===== src/rtl/frame_wb_pkg.sv =====
// Shared types and constants for the frame write-back controller.
// Latency: none (declarations only).
// Backpressure: none (declarations only).
// Contents: controller state enum, default buffer bases, word-select constants.
package frame_wb_pkg;

  typedef enum logic [2:0] {
    IDLE  = 3'd0,
    START = 3'd1,
    RUN   = 3'd2,
    DRAIN = 3'd3,
    SWAP  = 3'd4
  } state_e;

  localparam int unsigned DEF_BASE0 = 0;
  localparam int unsigned DEF_BASE1 = 128;

  // Which half of the current FIFO head the writer emits next.
  localparam logic WORD_LO = 1'b0;
  localparam logic WORD_HI = 1'b1;

endpackage


===== src/rtl/row_fifo.sv =====
// Two-entry row buffer between the coprocessor strobe and the RAM writer.
// Latency: a pushed row is visible on head_dat the cycle after the push edge.
// Backpressure: a push while full is accepted only if a pop happens in the same cycle, otherwise discarded.
// Ports: clk/reset (async active-low), push/push_dat in, pop in, head_dat/full/empty out.
module row_fifo #(
  parameter int W = 64
) (
  input  logic         clk,
  input  logic         reset,
  input  logic         push,
  input  logic [W-1:0] push_dat,
  input  logic         pop,
  output logic [W-1:0] head_dat,
  output logic         full,
  output logic         empty
);

  logic [W-1:0] mem_q [2];
  logic [W-1:0] mem_d [2];
  logic         wr_ptr_q, wr_ptr_d;
  logic         rd_ptr_q, rd_ptr_d;
  logic [1:0]   cnt_q, cnt_d;
  logic         do_push, do_pop;

  assign full     = (cnt_q == 2'd2);
  assign empty    = (cnt_q == 2'd0);
  assign do_pop   = pop & ~empty;
  // A pop in the same cycle frees the slot the push lands in.
  assign do_push  = push & (~full | do_pop);
  assign head_dat = mem_q[rd_ptr_q];

  always_comb begin
    mem_d    = mem_q;
    wr_ptr_d = wr_ptr_q;
    rd_ptr_d = rd_ptr_q;
    cnt_d    = cnt_q + {1'b0, do_push} - {1'b0, do_pop};
    if (do_push) begin
      mem_d[wr_ptr_q] = push_dat;
      wr_ptr_d        = ~wr_ptr_q;
    end
    if (do_pop) begin
      rd_ptr_d = ~rd_ptr_q;
    end
  end

  always_ff @(posedge clk or negedge reset) begin
    if (!reset) begin
      mem_q    <= '{default: '0};
      wr_ptr_q <= 1'b0;
      rd_ptr_q <= 1'b0;
      cnt_q    <= 2'd0;
    end else begin
      mem_q    <= mem_d;
      wr_ptr_q <= wr_ptr_d;
      rd_ptr_q <= rd_ptr_d;
      cnt_q    <= cnt_d;
    end
  end

endmodule


===== src/rtl/frame_writeback_ctrl.sv =====
// Sequences one coprocessor frame into a double-buffered RAM, two 32-bit writes per 64-bit row.
// Latency: row strobed at edge t -> low word write registered at t+1, high word at t+2; 1 row / 2 cycles.
// Backpressure: none upstream; rows that find the 2-entry buffer full (no same-cycle pop) are dropped and flagged.
// Ports: start/cop_start handshake, cop_line/cop_row/cop_done from coprocessor, wr_en/wr_addr/wr_data to RAM,
//        disp_base to VGA reader, frame_ready/busy/overflow/rows_written status.
module frame_writeback_ctrl
  import frame_wb_pkg::*;
#(
  parameter int          ROW_W  = 64,
  parameter int          WORD_W = 32,
  parameter int          ROWS   = 64,
  parameter int          ADDR_W = 12,
  parameter int unsigned BASE0  = DEF_BASE0,
  parameter int unsigned BASE1  = DEF_BASE1
) (
  input  logic              clk,
  input  logic              reset,
  input  logic              start,
  output logic              cop_start,
  input  logic              cop_line,
  input  logic [ROW_W-1:0]  cop_row,
  input  logic              cop_done,
  output logic              wr_en,
  output logic [ADDR_W-1:0] wr_addr,
  output logic [WORD_W-1:0] wr_data,
  output logic [ADDR_W-1:0] disp_base,
  output logic              frame_ready,
  output logic              busy,
  output logic              overflow,
  output logic [6:0]        rows_written
);

  localparam logic [ADDR_W-1:0] BASE0_A = ADDR_W'(BASE0);
  localparam logic [ADDR_W-1:0] BASE1_A = ADDR_W'(BASE1);
  localparam logic [6:0]        ROWS_C  = 7'(ROWS);

  state_e              state_q, state_d;
  logic [ADDR_W-1:0]   target_q, target_d;
  logic [ADDR_W-1:0]   disp_base_q, disp_base_d;
  logic                overflow_q, overflow_d;
  logic [6:0]          rows_written_q, rows_written_d;
  logic [6:0]          rows_acc_q, rows_acc_d;
  logic                phase_q, phase_d;
  logic                wr_en_q, wr_en_d;
  logic [ADDR_W-1:0]   wr_addr_q, wr_addr_d;
  logic [WORD_W-1:0]   wr_data_q, wr_data_d;

  logic                fifo_push, fifo_pop, fifo_full, fifo_empty;
  logic [ROW_W-1:0]    fifo_head;
  logic [ADDR_W-1:0]   row_addr;
  logic                writer_on;

  row_fifo #(.W(ROW_W)) u_row_fifo (
    .clk      (clk),
    .reset    (reset),
    .push     (fifo_push),
    .push_dat (cop_row),
    .pop      (fifo_pop),
    .head_dat (fifo_head),
    .full     (fifo_full),
    .empty    (fifo_empty)
  );

  assign row_addr  = target_q + ADDR_W'({rows_written_q, 1'b0});
  assign writer_on = (state_q == RUN) || (state_q == DRAIN);

  always_comb begin
    state_d        = state_q;
    target_d       = target_q;
    disp_base_d    = disp_base_q;
    overflow_d     = overflow_q;
    rows_written_d = rows_written_q;
    rows_acc_d     = rows_acc_q;
    phase_d        = phase_q;
    wr_en_d        = 1'b0;
    wr_addr_d      = wr_addr_q;
    wr_data_d      = wr_data_q;
    fifo_pop       = 1'b0;
    fifo_push      = 1'b0;

    // Writer: the row stays at the FIFO head for both words and is popped
    // on the high-word cycle, so a full FIFO can only take a row then.
    if (writer_on && !fifo_empty) begin
      wr_en_d = 1'b1;
      if (phase_q == WORD_LO) begin
        wr_addr_d = row_addr;
        wr_data_d = fifo_head[WORD_W-1:0];
        phase_d   = WORD_HI;
      end else begin
        wr_addr_d      = row_addr + ADDR_W'(1);
        wr_data_d      = fifo_head[WORD_W +: WORD_W];
        phase_d        = WORD_LO;
        fifo_pop       = 1'b1;
        rows_written_d = rows_written_q + 7'd1;
      end
    end

    // Row intake: only in RUN and only until a full frame has been accepted.
    if (cop_line && (state_q == RUN) && (rows_acc_q < ROWS_C) && (!fifo_full || fifo_pop)) begin
      fifo_push  = 1'b1;
      rows_acc_d = rows_acc_q + 7'd1;
    end
    if (cop_line && (((state_q == RUN) && !fifo_push) || (state_q == DRAIN))) begin
      overflow_d = 1'b1;
    end

    case (state_q)
      IDLE: begin
        if (start) begin
          state_d        = START;
          overflow_d     = 1'b0;
          rows_written_d = 7'd0;
          rows_acc_d     = 7'd0;
          target_d       = (disp_base_q == BASE0_A) ? BASE1_A : BASE0_A;
        end
      end
      START: state_d = RUN;
      RUN: begin
        if (cop_done || (rows_written_q == ROWS_C)) begin
          state_d = DRAIN;
        end
      end
      DRAIN: begin
        if (fifo_empty && (phase_q == WORD_LO)) begin
          state_d = SWAP;
        end
      end
      SWAP: begin
        disp_base_d = target_q;
        state_d     = IDLE;
      end
      default: state_d = IDLE;
    endcase
  end

  always_ff @(posedge clk or negedge reset) begin
    if (!reset) begin
      state_q        <= IDLE;
      target_q       <= BASE1_A;
      disp_base_q    <= BASE0_A;
      overflow_q     <= 1'b0;
      rows_written_q <= 7'd0;
      rows_acc_q     <= 7'd0;
      phase_q        <= WORD_LO;
      wr_en_q        <= 1'b0;
      wr_addr_q      <= '0;
      wr_data_q      <= '0;
    end else begin
      state_q        <= state_d;
      target_q       <= target_d;
      disp_base_q    <= disp_base_d;
      overflow_q     <= overflow_d;
      rows_written_q <= rows_written_d;
      rows_acc_q     <= rows_acc_d;
      phase_q        <= phase_d;
      wr_en_q        <= wr_en_d;
      wr_addr_q      <= wr_addr_d;
      wr_data_q      <= wr_data_d;
    end
  end

  assign cop_start    = (state_q == START);
  assign frame_ready  = (state_q == SWAP);
  assign busy         = (state_q != IDLE);
  assign wr_en        = wr_en_q;
  assign wr_addr      = wr_addr_q;
  assign wr_data      = wr_data_q;
  assign disp_base    = disp_base_q;
  assign overflow     = overflow_q;
  assign rows_written = rows_written_q;

endmodule

===== config.mk =====
export PLATFORM = asap7
export DESIGN_NAME = frame_writeback_ctrl
export DESIGN_NICKNAME = d
export VERILOG_FILES = /design/src/rtl/frame_wb_pkg.sv /design/src/rtl/row_fifo.sv /design/src/rtl/frame_writeback_ctrl.sv
export SDC_FILE = /design/constraint.sdc
export NUM_CORES = 1
export LEC_CHECK = 0
export BUFFER_PORTS_ARGS = -buffer_cell BUFx4_ASAP7_75t_R
export CAP_MARGIN = 20
export CORE_MARGIN = 1
export CORE_UTILIZATION = 46
export CORNER = BC
export DETAILED_ROUTE_END_ITERATION = 7
export GPL_ROUTABILITY_DRIVEN = 0
export PLACE_DENSITY_LB_ADDON = 0.25
export SKIP_LAST_GASP = 1
export SYNTH_ARGS = -nofsm -noshare
export SYNTH_HDL_FRONTEND = slang
export SYNTH_SLANG_ARGS = --single-unit
export TNS_END_PERCENT = 50

===== constraint.sdc =====
# times in ps, capacitances in fF
create_clock -name clk -period 300 [get_ports clk]
set_clock_uncertainty 15 [all_clocks]
set_input_delay 60 -clock clk [delete_from_list [all_inputs] [get_ports clk]]
set_output_delay 60 -clock clk [all_outputs]
set_load 1 [all_outputs]

==> results.txt, run 1 <==
Slowest cell on crit path -> DFFASRHQNx1
CP Launch Type -> register
Resized Gates After CTS -> 0
CP top delay family -> flip-flops
Gr ovfl total -> 0
Clock group share of total power -> 14.2%
Power share of the sequential group -> 39.1%
Die area -> 378 µm²
Fin worst setup slack -> 24.8 ps
Synth async-reset ratio -> 100%
Cell variety after synth -> 36
Final wirelength -> 2720 µm
Fraction of layout cells with a size suffix above 1 -> 31.6%
CP Capture Type -> primary output
Worst r2r src -> state_q[1]$_DFFE_PN0P_
Pin count of the biggest net entering global routing -> 56
Post-DRT Antenna Nets -> 0
Area delta synth->final -> 21.1%
Site Rows -> 64
DR iter-0 viols -> 290
Status -> finished, final reports clean
Final Critical Period -> 275 ps
Worst-path cell chain -> AND3x1, INVx1, BUFx4
WL/cell -> 1.92 µm
Switching share of power -> 35.4%
Cell area after synthesis -> 140 µm²
Worst-Margin Slew -> 121 ps
R2R Setup Slk -> 40 ps
Setup CP Type -> register to primary output
Mapped Cells -> 910
Largest cells by area after synthesis -> DFFASRHQNx1 53%, NOR2x1 8.0%, AO21x1 5.7%
Root buf cell -> BUFx4
Final setup fails -> 0
Fin. max-slew vios -> 0
Power per cell area -> 30600 nW/µm²
Buf+Inv Stages, Crit Path -> 2
Vias in the first global route -> 8641
First-pass GRT wire length -> 4360 µm
Worst-path maximum fanout -> 12
P_int -> 3.34 mW
# DRC -> 0
Register area share after synthesis -> 52.9%
TritonCTS clock tree -> built
Final setup TNS -> 0 ps
Clock latency on the worst-skew pair -> 65 ps
Clock Path Buffers -> 2
Maximum clock rate -> 3.63 GHz
Core area -> 300 µm²
Io pins -> 137
Final HPWL from detailed placement -> 1810 µm
Arrival @ worst endpoint -> 200 ps
Via count -> 9245
Post-synth top area share -> 52.9%
# port buffers -> 122
Worst R2R End -> u_row_fifo.mem_q[127]$_DFFE_PN0P_
Post-placement worst setup slack -> 45.3 ps
Post-synth top area cell -> DFFASRHQNx1
CTS Sinks -> 195
Nets@finish -> 1340
Placement Cell Area -> 160 µm²
# diodes -> 0
GRT Total Usage -> 8.88%
Fin util -> 56.3%
Cts bufs inserted -> 17
Period utilisation layout -> 91.7%
H-Tree Depth -> 4
Worst hold path type -> primary input to async pin
Drt first pass iters -> 4
Leak -> 79.0 nW
Max-cap viol count -> 0
CP peak stage delay -> 69 ps
Worst reg2reg path depth -> 5
Clk slew on worst S/H paths -> 14 ps
Combinational power share -> 46.7%
Average via count per standard cell -> 6.55
Final Cell Area -> 169 µm²
RSZ-0062 raised after global routing -> false
Net Switching -> 1.83 mW
Die X -> 19.4 µm
Top_reg_cell synth -> DFFASRHQNx1
Hold Vio Cnt, Final -> 0
Syn avg cell area -> 0.154 µm²
Synthesized flop and latch total -> 195
Required time worst endpoint -> 225 ps
Die Ht -> 19.4 µm
Slew margin rel. -> 62.2%
Synth warnings -> 1
Most frequent cells in the layout -> 195 x DFFASRHQNx1, 195 x TIEHIx1, 128 x NOR2x1
Initial Util -> 46.5%
VDD IR max -> 0.00760 V
-- cells by family after synthesis --
logic type | Yosys count | synth area share [%]
compound gates | 261 | 20.2
xor+xnor | 10 | 1.15
buf+inv | 189 | 9.57
flops | 195 | 52.9
other cells | 2 | 0.0626
simple gates | 253 | 16.1
-- cell type report --
| class | count | area [µm²] |
|---|---|---|
| clock buffers | 20 | 3.75 |
| clock inverters | 11 | 0.948 |
| fillers | 1622 | 131 |
| inverters | 110 | 4.90 |
| multi-input cells | 524 | 52.4 |
| flip-flops and latches | 195 | 73.9 |
| well taps | 128 | 3.73 |
| tie cells | 209 | 9.14 |
| repair buffers | 214 | 20.4 |
-- worst max path at each step --
stage / startpoint / depth (start not counted) / slack [ps] / endpoint
after global routing: state_q[1]$_DFFE_PN0P_ / 3 / 17 / busy
after CTS: state_q[1]$_DFFE_PN0P_ / 3 / 23 / busy
after detailed placement: cop_line / 7 / 45 / u_row_fifo.mem_q[98]$_DFFE_PN0P_
after global placement: cop_line / 7 / 45 / u_row_fifo.mem_q[127]$_DFFE_PN0P_
after floorplan: state_q[2]$_DFFE_PN0P_ / 6 / 77 / rows_acc_q[0]$_DFF_PN0_
final: state_q[1]$_DFFE_PN0P_ / 3 / 25 / busy
-- registers in the layout, summed over array words and instances, names as in the netlist, 2 cells and up --
| name | count |
|---|---|
| u_row_fifo.cnt_q | 2 |
| wr_data | 32 |
| wr_addr | 9 |
| rows_acc_q | 7 |
| rows_written | 7 |
| u_row_fifo.mem_q | 128 |
| state_q | 3 |
-- worst reg2reg max path, delay by kind of cell, from the launching register on --
kind            cells  stage delay [ps]
simple gates        1               51
flops               1               69
compound gates      2               57
buf+inv             2               52
-- repair_timing --
item / 4_1_cts / 5_1_grt
hold buffers: 64 / 1
setup buffers: 0 / 0
hold endpoints to repair: 131 / 1
-- power by group through the flow --
stage	Combinational (mW)	Sequential (mW)	Clock, mW
after floorplan	2.07	2.00	0
after global routing	2.54	2.05	0.772
after CTS	2.43	2.03	0.747
final	2.41	2.02	0.736
after detailed placement	2.40	2.05	0
after global placement	2.38	2.04	0
-- through the flow --
step | power (mW) | cells | hold slack (ps)
after CTS | 5.20 | 1410 | 0.871
after global placement | 4.42 | 1315 | 23.5
after detailed placement | 4.45 | 1315 | 23.7
after floorplan | 4.06 | 1117 | 19.2
final | 5.18 | 1411 | 6.31
after global routing | 5.36 | 1411 | 4.65
-- metal layers --
metal,track usage (%),vias up,wire (µm)
M2,20.8,5167,1070
M1,-,3493,-
M6,0,0,0
M4,1.97,95,208
M5,2.71,0,96
M3,18.1,490,1340
M7,0,-,0
-- cell usage after synthesis, types with 9 or more instances --
cell         count
XNOR2x2          9
DFFASRHQNx1    195
AND2x2           9
AO21x1          91
OA211x2         48
AO21x2          42
INVx1          108
NOR2x1         128
BUFx6f          16
BUFx2           48
AO221x1         26
OAI21x1         22
OR2x2           21
OA21x2          17
NAND2x1         60
OR3x1            9
No activity file was read; power rests on OpenSTA's default activity.
==> run 2: changes to the inputs <==
--- a/config.mk
+++ b/config.mk
@@ -5,9 +5,10 @@
 export SDC_FILE = /design/constraint.sdc
 export NUM_CORES = 1
 export LEC_CHECK = 0
+export ABC_AREA = 1
 export BUFFER_PORTS_ARGS = -buffer_cell BUFx4_ASAP7_75t_R
 export CAP_MARGIN = 20
-export CORE_MARGIN = 1
+export CORE_MARGIN = 2
 export CORE_UTILIZATION = 46
 export CORNER = BC
 export DETAILED_ROUTE_END_ITERATION = 7
==> run 2 against run 1 <==
Compared with the run above:
- sequential cell count unchanged
- area after synthesis grew 13%
- maximum frequency is 3.4% lower
- final area increased by 8.2%
- largest cell class unchanged
- combinational power increased by 9.5%
- utilization down 1.4 points
- final cell count is 0.28% higher
- non-clock buffer count down 45
- global-route usage fell by 0.84 points
==> results.txt, run 2 <==
Slew margin rel. -> 43.8% (-18 points)
Worst hold path type -> primary input to register
Syn avg cell area -> 0.164 µm² (+6.8%)
Worst R2R End -> u_row_fifo.mem_q[105]$_DFFE_PN0P_
Top reg by flops -> u_row_fifo.mem_q
Top_reg_cell synth -> DFFASRHQNx1
Final Critical Period -> 285 ps (+9.68 ps)
Gr ovfl total -> 0 (unchanged)
GRT Total Usage -> 8.04% (-0.84 points)
Average via count per standard cell -> 6.94 (+5.9%)
Worst-Margin Slew -> 180 ps (+58.6 ps)
Pin count of the biggest net entering global routing -> 66 (+18%)
Worst reg2reg path depth -> 8 (+3)
Post-synth top area share -> 46.9% (-6.0 points)
Hold Vio Cnt, Final -> 0 (unchanged)
RSZ-0062 raised after global routing -> false
CP Launch Type -> register
Final Cell Area -> 183 µm² (+8.2%)
Vias in the first global route -> 8958 (+3.7%)
WL M3 -> 1670 µm (+24%)
Synth warnings -> 1 (unchanged)
Max-cap viol count -> 0 (unchanged)
H-Tree Depth -> 4 (unchanged)
Most frequent cells in the layout -> 195 x DFFASRHQNx1, 195 x TIEHIx1, 145 x OAI21x1
Most common cell in the netlist -> DFFASRHQNx1
Synth async-reset ratio -> 100% (unchanged)
M4 WL -> 295 µm (+42%)
Synthesized flop and latch total -> 195 (unchanged)
Area delta synth->final -> 16.1%
CTS Sinks -> 195 (unchanged)
Die Ht -> 22.5 µm (+16%)
Worst-path maximum fanout -> 38 (+26)
Worst hold path startpoint -> cop_row[22]
Fin. max-slew vios -> 0 (unchanged)
Die X -> 22.5 µm (+16%)
Post-synth top area cell -> DFFASRHQNx1
Cts bufs inserted -> 17 (unchanged)
Arrival @ worst endpoint -> 326 ps (+126 ps)
R2R Setup Slk -> 15 ps (-24 ps)
VDD IR max -> 0.0104 V (+37%)
Crit path launch -> state_q[2]$_DFFE_PN0P_
Largest cells by area after synthesis -> DFFASRHQNx1 47%, NAND3x1 13%, OAI21x1 11%
M2 wire length -> 1230 µm (+15%)
Die area -> 507 µm² (+34%)
Initial Util -> 47.3% (+0.82 points)
Cell area after synthesis -> 158 µm² (+13%)
First-pass GRT wire length -> 5160 µm (+18%)
Placed instance count -> 1369 (+4.1%)
Core area -> 333 µm² (+11%)
Mapped Cells -> 961 (+5.6%)
Worst r2r src -> state_q[2]$_DFFE_PN0P_
# port buffers -> 122 (unchanged)
Final wirelength -> 3310 µm (+22%)
Max reg flops -> 128 (unchanged)
Nets@finish -> 1337 (-0.22%)
CP Capture Type -> register
Post-DRT Antenna Nets -> 0 (unchanged)
Final setup TNS -> 0 ps (unchanged)
Clock latency on the worst-skew pair -> 65 ps (about the same)
Period utilisation layout -> 95.0% (+3.2 points)
# DRC -> 0 (unchanged)
WL/cell -> 2.34 µm (+22%)
Hold slack -> 4.14 ps (-2.18 ps)
Status -> finished, final reports clean
Fraction of layout cells with a size suffix above 1 -> 26.5% (-5.1 points)
Hold worst-path end -> u_row_fifo.mem_q[22]$_DFFE_PN0P_
Power per cell area -> 30200 nW/µm² (-1.2%)
Via count -> 9816 (+6.2%)
Clk slew on worst S/H paths -> 14 ps (about the same)
Placement Cell Area -> 176 µm² (+10%)
Cell variety after synth -> 32 (-11%)
Site Rows -> 67 (+4.7%)
Final HPWL from detailed placement -> 2290 µm (+27%)
Clock Path Buffers -> 2 (unchanged)
Resized Gates After CTS -> 0 (unchanged)
Drt first pass iters -> 3 (-1)
Setup CP Type -> register to register
Leak -> 88.9 nW (+13%)
Io pins -> 137 (unchanged)
DR iter-0 viols -> 190 (-34%)
Final Non-Filler Cells -> 1415 (+0.28%)
Leading cell types by count after synthesis -> 195 x DFFASRHQNx1, 145 x OAI21x1, 129 x NAND3x1, 78 x NOR2x1, 77 x INVx1
Hold path depth -> 3
TritonCTS clock tree -> built
Fin util -> 54.9% (-1.4 points)
Register area share after synthesis -> 46.9% (-6.0 points)
Required time worst endpoint -> 341 ps (+116 ps)
# diodes -> 0 (unchanged)
Highest Signal Layer -> M5
Root buf cell -> BUFx4
Final setup fails -> 0 (unchanged)
Maximum clock rate -> 3.51 GHz (-3.4%)
run 2: cell count changes after synthesis, moves of 42 or more:
cell	previous run	this run
AO21x1	91	47
AO21x2	42	0
NAND3x1	0	129
NOR2x1	128	78
OA211x2	48	0
OAI21x1	22	145
OR2x2	21	64
run 2: cell families (layout without fill, tap and decap cells):
kind of cell    Yosys count  in the layout  share of synthesized area (%)
compound gates          273            273                           19.2
xor+xnor                  7              7                          0.712
buf+inv                 167            280                           9.22
flops                   195            195                           46.9
other cells               2            209                         0.0555
simple gates            317            317                           23.9
run 2: how the worst max path moves through the flow:
stage                                   endpoint  slack (ps)  depth (start not counted)
2_1_floorplan  u_row_fifo.mem_q[100]$_DFFE_PN0P_          75                          9
3_3_place_gp     u_row_fifo.wr_ptr_q$_DFFE_PN0P_          46                          6
3_5_place_dp     u_row_fifo.wr_ptr_q$_DFFE_PN0P_          44                          6
4_1_cts                              frame_ready          35                          3
5_1_grt        u_row_fifo.mem_q[105]$_DFFE_PN0P_          10                          8
6_report       u_row_fifo.mem_q[105]$_DFFE_PN0P_          15                          8
run 2: metrics by stage:
stage	power [mW]	worst slack [ps]
2_1_floorplan	4.29	75.3
3_3_place_gp	4.70	45.7
3_5_place_dp	4.73	43.9
4_1_cts	5.56	34.9
5_1_grt	5.74	9.81
6_report	5.53	15.1
run 2: worst max-delay path: stages, from the launching register on:
cell and delay [ps]:
DFFASRHQNx1 56, INVx2 16, NOR2x2 16, NAND3x2 22, AOI21x1 23, BUFx6f 24
BUFx24 23, NAND3x1 29, OAI21x1 12
run 2: repair_timing:
| item | CTS | global route |
|---|---|---|
| endpoints found under the hold margin | 17 | 17 |
| hold buffers | 1 | 13 |
| setup buffers | 0 | 0 |
run 2: where the power goes:
part	total (mW)	switching [mW]	internal (mW)
logic	2.64	1.43	1.21
clock network	0.846	0.362	0.484
registers	2.04	0.387	1.66
total	5.53	2.18	3.35
run 2: cell type report:
cell class | instances | area (µm²)
clock inverters | 5 | 0.408
repair buffers | 169 | 17.8
flip-flops and latches | 195 | 73.9
clock buffers | 27 | 5.19
fillers | 1712 | 150
multi-input cells | 597 | 69.1
inverters | 79 | 3.54
well taps | 134 | 3.91
tie cells | 209 | 9.14
run 2: layer usage:
layer	track usage, %	up-vias
M1	-	3570
M2	18.4	5627
M3	16.0	526
M4	2.68	93
M5	2.19	0
M6	0	0
M7	0	-
==> run 3: changes to the inputs <==
--- a/config.mk
+++ b/config.mk
@@ -6,12 +6,12 @@
 export NUM_CORES = 1
 export LEC_CHECK = 0
 export ABC_AREA = 1
-export BUFFER_PORTS_ARGS = -buffer_cell BUFx4_ASAP7_75t_R
 export CAP_MARGIN = 20
 export CORE_MARGIN = 2
 export CORE_UTILIZATION = 46
 export CORNER = BC
 export DETAILED_ROUTE_END_ITERATION = 7
+export DONT_BUFFER_PORTS = 1
 export GPL_ROUTABILITY_DRIVEN = 0
 export PLACE_DENSITY_LB_ADDON = 0.25
 export SKIP_LAST_GASP = 1
==> run 3 against run 2 <==
Compared with the run above:
- critical endpoint is now u_row_fifo.mem_q[77]$_DFFE_PN0P_
- power is 3.1% lower
- sequential cell count is the same
- the flow now finishes with violations (negative setup slack)
- largest power group unchanged
- highest routed layer unchanged
- hold slack about the same
- global-route usage about the same
==> results.txt, run 3 (same netlist as run 2, synthesis figures left out) <==
Clk slew on worst S/H paths -> 14 ps (about the same)
Highest Signal Layer -> M5
Post-DRT Antenna Nets -> 0 (unchanged)
VDD IR max -> 0.00883 V (-15%)
GRT Total Usage -> 8.03% (-0.014 points)
Worst hold path type -> primary input to register
First-pass GRT wire length -> 5190 µm (+0.66%)
Cts bufs inserted -> 17 (unchanged)
Max reg flops -> 128 (unchanged)
Clock latency on the worst-skew pair -> 65 ps (about the same)
CTS Sinks -> 195 (unchanged)
RSZ-0062 raised after global routing -> true
# port buffers -> 0 (-100%)
Hold Vio Cnt, Final -> 0 (unchanged)
Clock Path Buffers -> 2 (unchanged)
Fin worst setup slack -> -10.5 ps (-25.6 ps)
Vias in the first global route -> 9247 (+3.2%)
R2R Setup Slk -> -11 ps (-26 ps)
Post-placement worst setup slack -> 31.1 ps (-12.8 ps)
Die X -> 22.5 µm (unchanged)
WL/cell -> 2.31 µm (-1.1%)
Area delta synth->final -> 16.5%
Fin util -> 55.1% (+0.19 points)
Max-cap viol count -> 0 (unchanged)
Fillcell total -> 1729 (+0.99%)
Worst-path maximum fanout -> 62 (+63%)
Final setup fails -> 19 (+19)
CP Capture Type -> register
Final setup TNS -> -131 ps (-131 ps)
Setup CP Type -> register to register
Gr ovfl total -> 0 (unchanged)
Pin count of the biggest net entering global routing -> 196 (+200%)
Fin. max-slew vios -> 0 (unchanged)
Worst-Margin Slew -> 201 ps (+21.0 ps)
Final Non-Filler Cells -> 1454 (+2.8%)
Site Rows -> 67 (unchanged)
# diodes -> 0 (unchanged)
Hold slack -> 4.09 ps (-0.0450 ps)
Fraction of layout cells with a size suffix above 1 -> 29.3% (+2.8 points)
Root buf cell -> BUFx4
Io pins -> 137 (unchanged)
Final wirelength -> 3370 µm (+1.7%)
Worst r2r src -> state_q[1]$_DFFE_PN0P_
Violated checks -> negative setup slack
Placed instance count -> 1238 (-9.6%)
Final Critical Period -> 311 ps (+25.6 ps)
Worst reg2reg path depth -> 9 (+1)
Top reg by flops -> u_row_fifo.mem_q
Final HPWL from detailed placement -> 2180 µm (-4.9%)
Core area -> 333 µm² (unchanged)
# DRC -> 0 (unchanged)
Power per cell area -> 29200 nW/µm² (-3.5%)
Die Ht -> 22.5 µm (unchanged)
Worst hold path startpoint -> cop_row[37]
Required time worst endpoint -> 335 ps (-6 ps)
Drt first pass iters -> 4 (+1)
Hold path depth -> 3 (unchanged)
TritonCTS clock tree -> built
Initial Util -> 47.3% (unchanged)
Die area -> 507 µm² (unchanged)
Maximum clock rate -> 3.22 GHz (-8.3%)
DR iter-0 viols -> 156 (-18%)
H-Tree Depth -> 4 (unchanged)
M4 WL -> 290 µm (-1.7%)
CP Launch Type -> register
Status -> finished with violations
Most frequent cells in the layout -> 195 x DFFASRHQNx1, 195 x TIEHIx1, 173 x BUFx2
Leak -> 90.3 nW (+1.6%)
Nets@finish -> 1377 (+3.0%)
Slew margin rel. -> 37.3% (-6.6 points)
Average via count per standard cell -> 6.90 (-0.52%)
Arrival @ worst endpoint -> 345 ps (+19 ps)
Worst R2R End -> u_row_fifo.mem_q[77]$_DFFE_PN0P_
WL M3 -> 1750 µm (+5.1%)
M2 wire length -> 1230 µm (+0.24%)
Via count -> 10000 (+2.2%)
Period utilisation layout -> 104% (+8.5 points)
Hold worst-path end -> u_row_fifo.mem_q[37]$_DFFE_PN0P_
[run 3: cell count changes in the layout (fill, tap and decap cells not counted)]
cell and delta:
INVx4 -1, NAND3x1 -8, INVx3 +2, BUFx2 +158
BUFx12 -1, INVx5 +4, BUFx16f +3, BUFx4 -122
BUFx8 -3, BUFx24 +1, BUFx6f -7, BUFx3 +5
NAND3x2 +8
[run 3: layer usage]
layer / track usage, % / vias up
M2: 17.6 / 5797
M1: - / 3641
M6: 0 / 0
M4: 2.63 / 83
M3: 16.9 / 513
M7: 0 / -
M5: 1.74 / 0
[run 3: through the flow]
step / area [µm²] / power [mW]
final: 184 / 5.36
after global routing: 184 / 5.55
after CTS: 180 / 5.32
after detailed placement: 163 / 4.45
after global placement: 163 / 4.43
after floorplan: 167 / 4.29
[run 3: worst max-delay path by stage]
stage / from / depth (start not counted) / endpoint
2_1_floorplan: state_q[2]$_DFFE_PN0P_ / 9 / u_row_fifo.mem_q[100]$_DFFE_PN0P_
3_3_place_gp: state_q[2]$_DFFE_PN0P_ / 7 / u_row_fifo.mem_q[46]$_DFFE_PN0P_
3_5_place_dp: state_q[2]$_DFFE_PN0P_ / 7 / u_row_fifo.mem_q[102]$_DFFE_PN0P_
4_1_cts: state_q[2]$_DFFE_PN0P_ / 7 / u_row_fifo.mem_q[48]$_DFFE_PN0P_
5_1_grt: state_q[1]$_DFFE_PN0P_ / 9 / u_row_fifo.mem_q[77]$_DFFE_PN0P_
6_report: state_q[1]$_DFFE_PN0P_ / 9 / u_row_fifo.mem_q[77]$_DFFE_PN0P_
[run 3: worst max-delay path: stages (launching register included)]
cell and delay (ps):
DFFASRHQNx1 59, INVx1 15, AND3x1 25, NAND2x1 13, AOI21x1 34, BUFx3 25, BUFx24 21, NAND3x1 11
BUFx2 20, OAI21x1 5
[run 3: layout make-up]
type / instances / area [µm²] / area share, %
Clock inverter: 10 / 0.875 / 0.476
Sequential cell: 195 / 73.9 / 40.3
Tap cell: 134 / 3.91 / 2.13
Inverter: 79 / 3.54 / 1.93
Clock buffer: 21 / 4.18 / 2.28
Timing Repair Buffer: 209 / 17.9 / 9.74
Multi-Input combinational cell: 597 / 70.2 / 38.2
Tie cell: 209 / 9.14 / 4.98
[run 3: power breakdown]
group	total [mW]	switching (mW)	internal, mW
registers	2.04	0.381	1.66
clock network	0.786	0.376	0.410
logic	2.53	1.45	1.09
total	5.36	2.20	3.16
[run 3: what timing repair did]
item,in CTS,in global routing
hold buffers,162,12
setup endpoints to repair,0,43
setup buffers,0,8
hold endpoints to repair,328,37
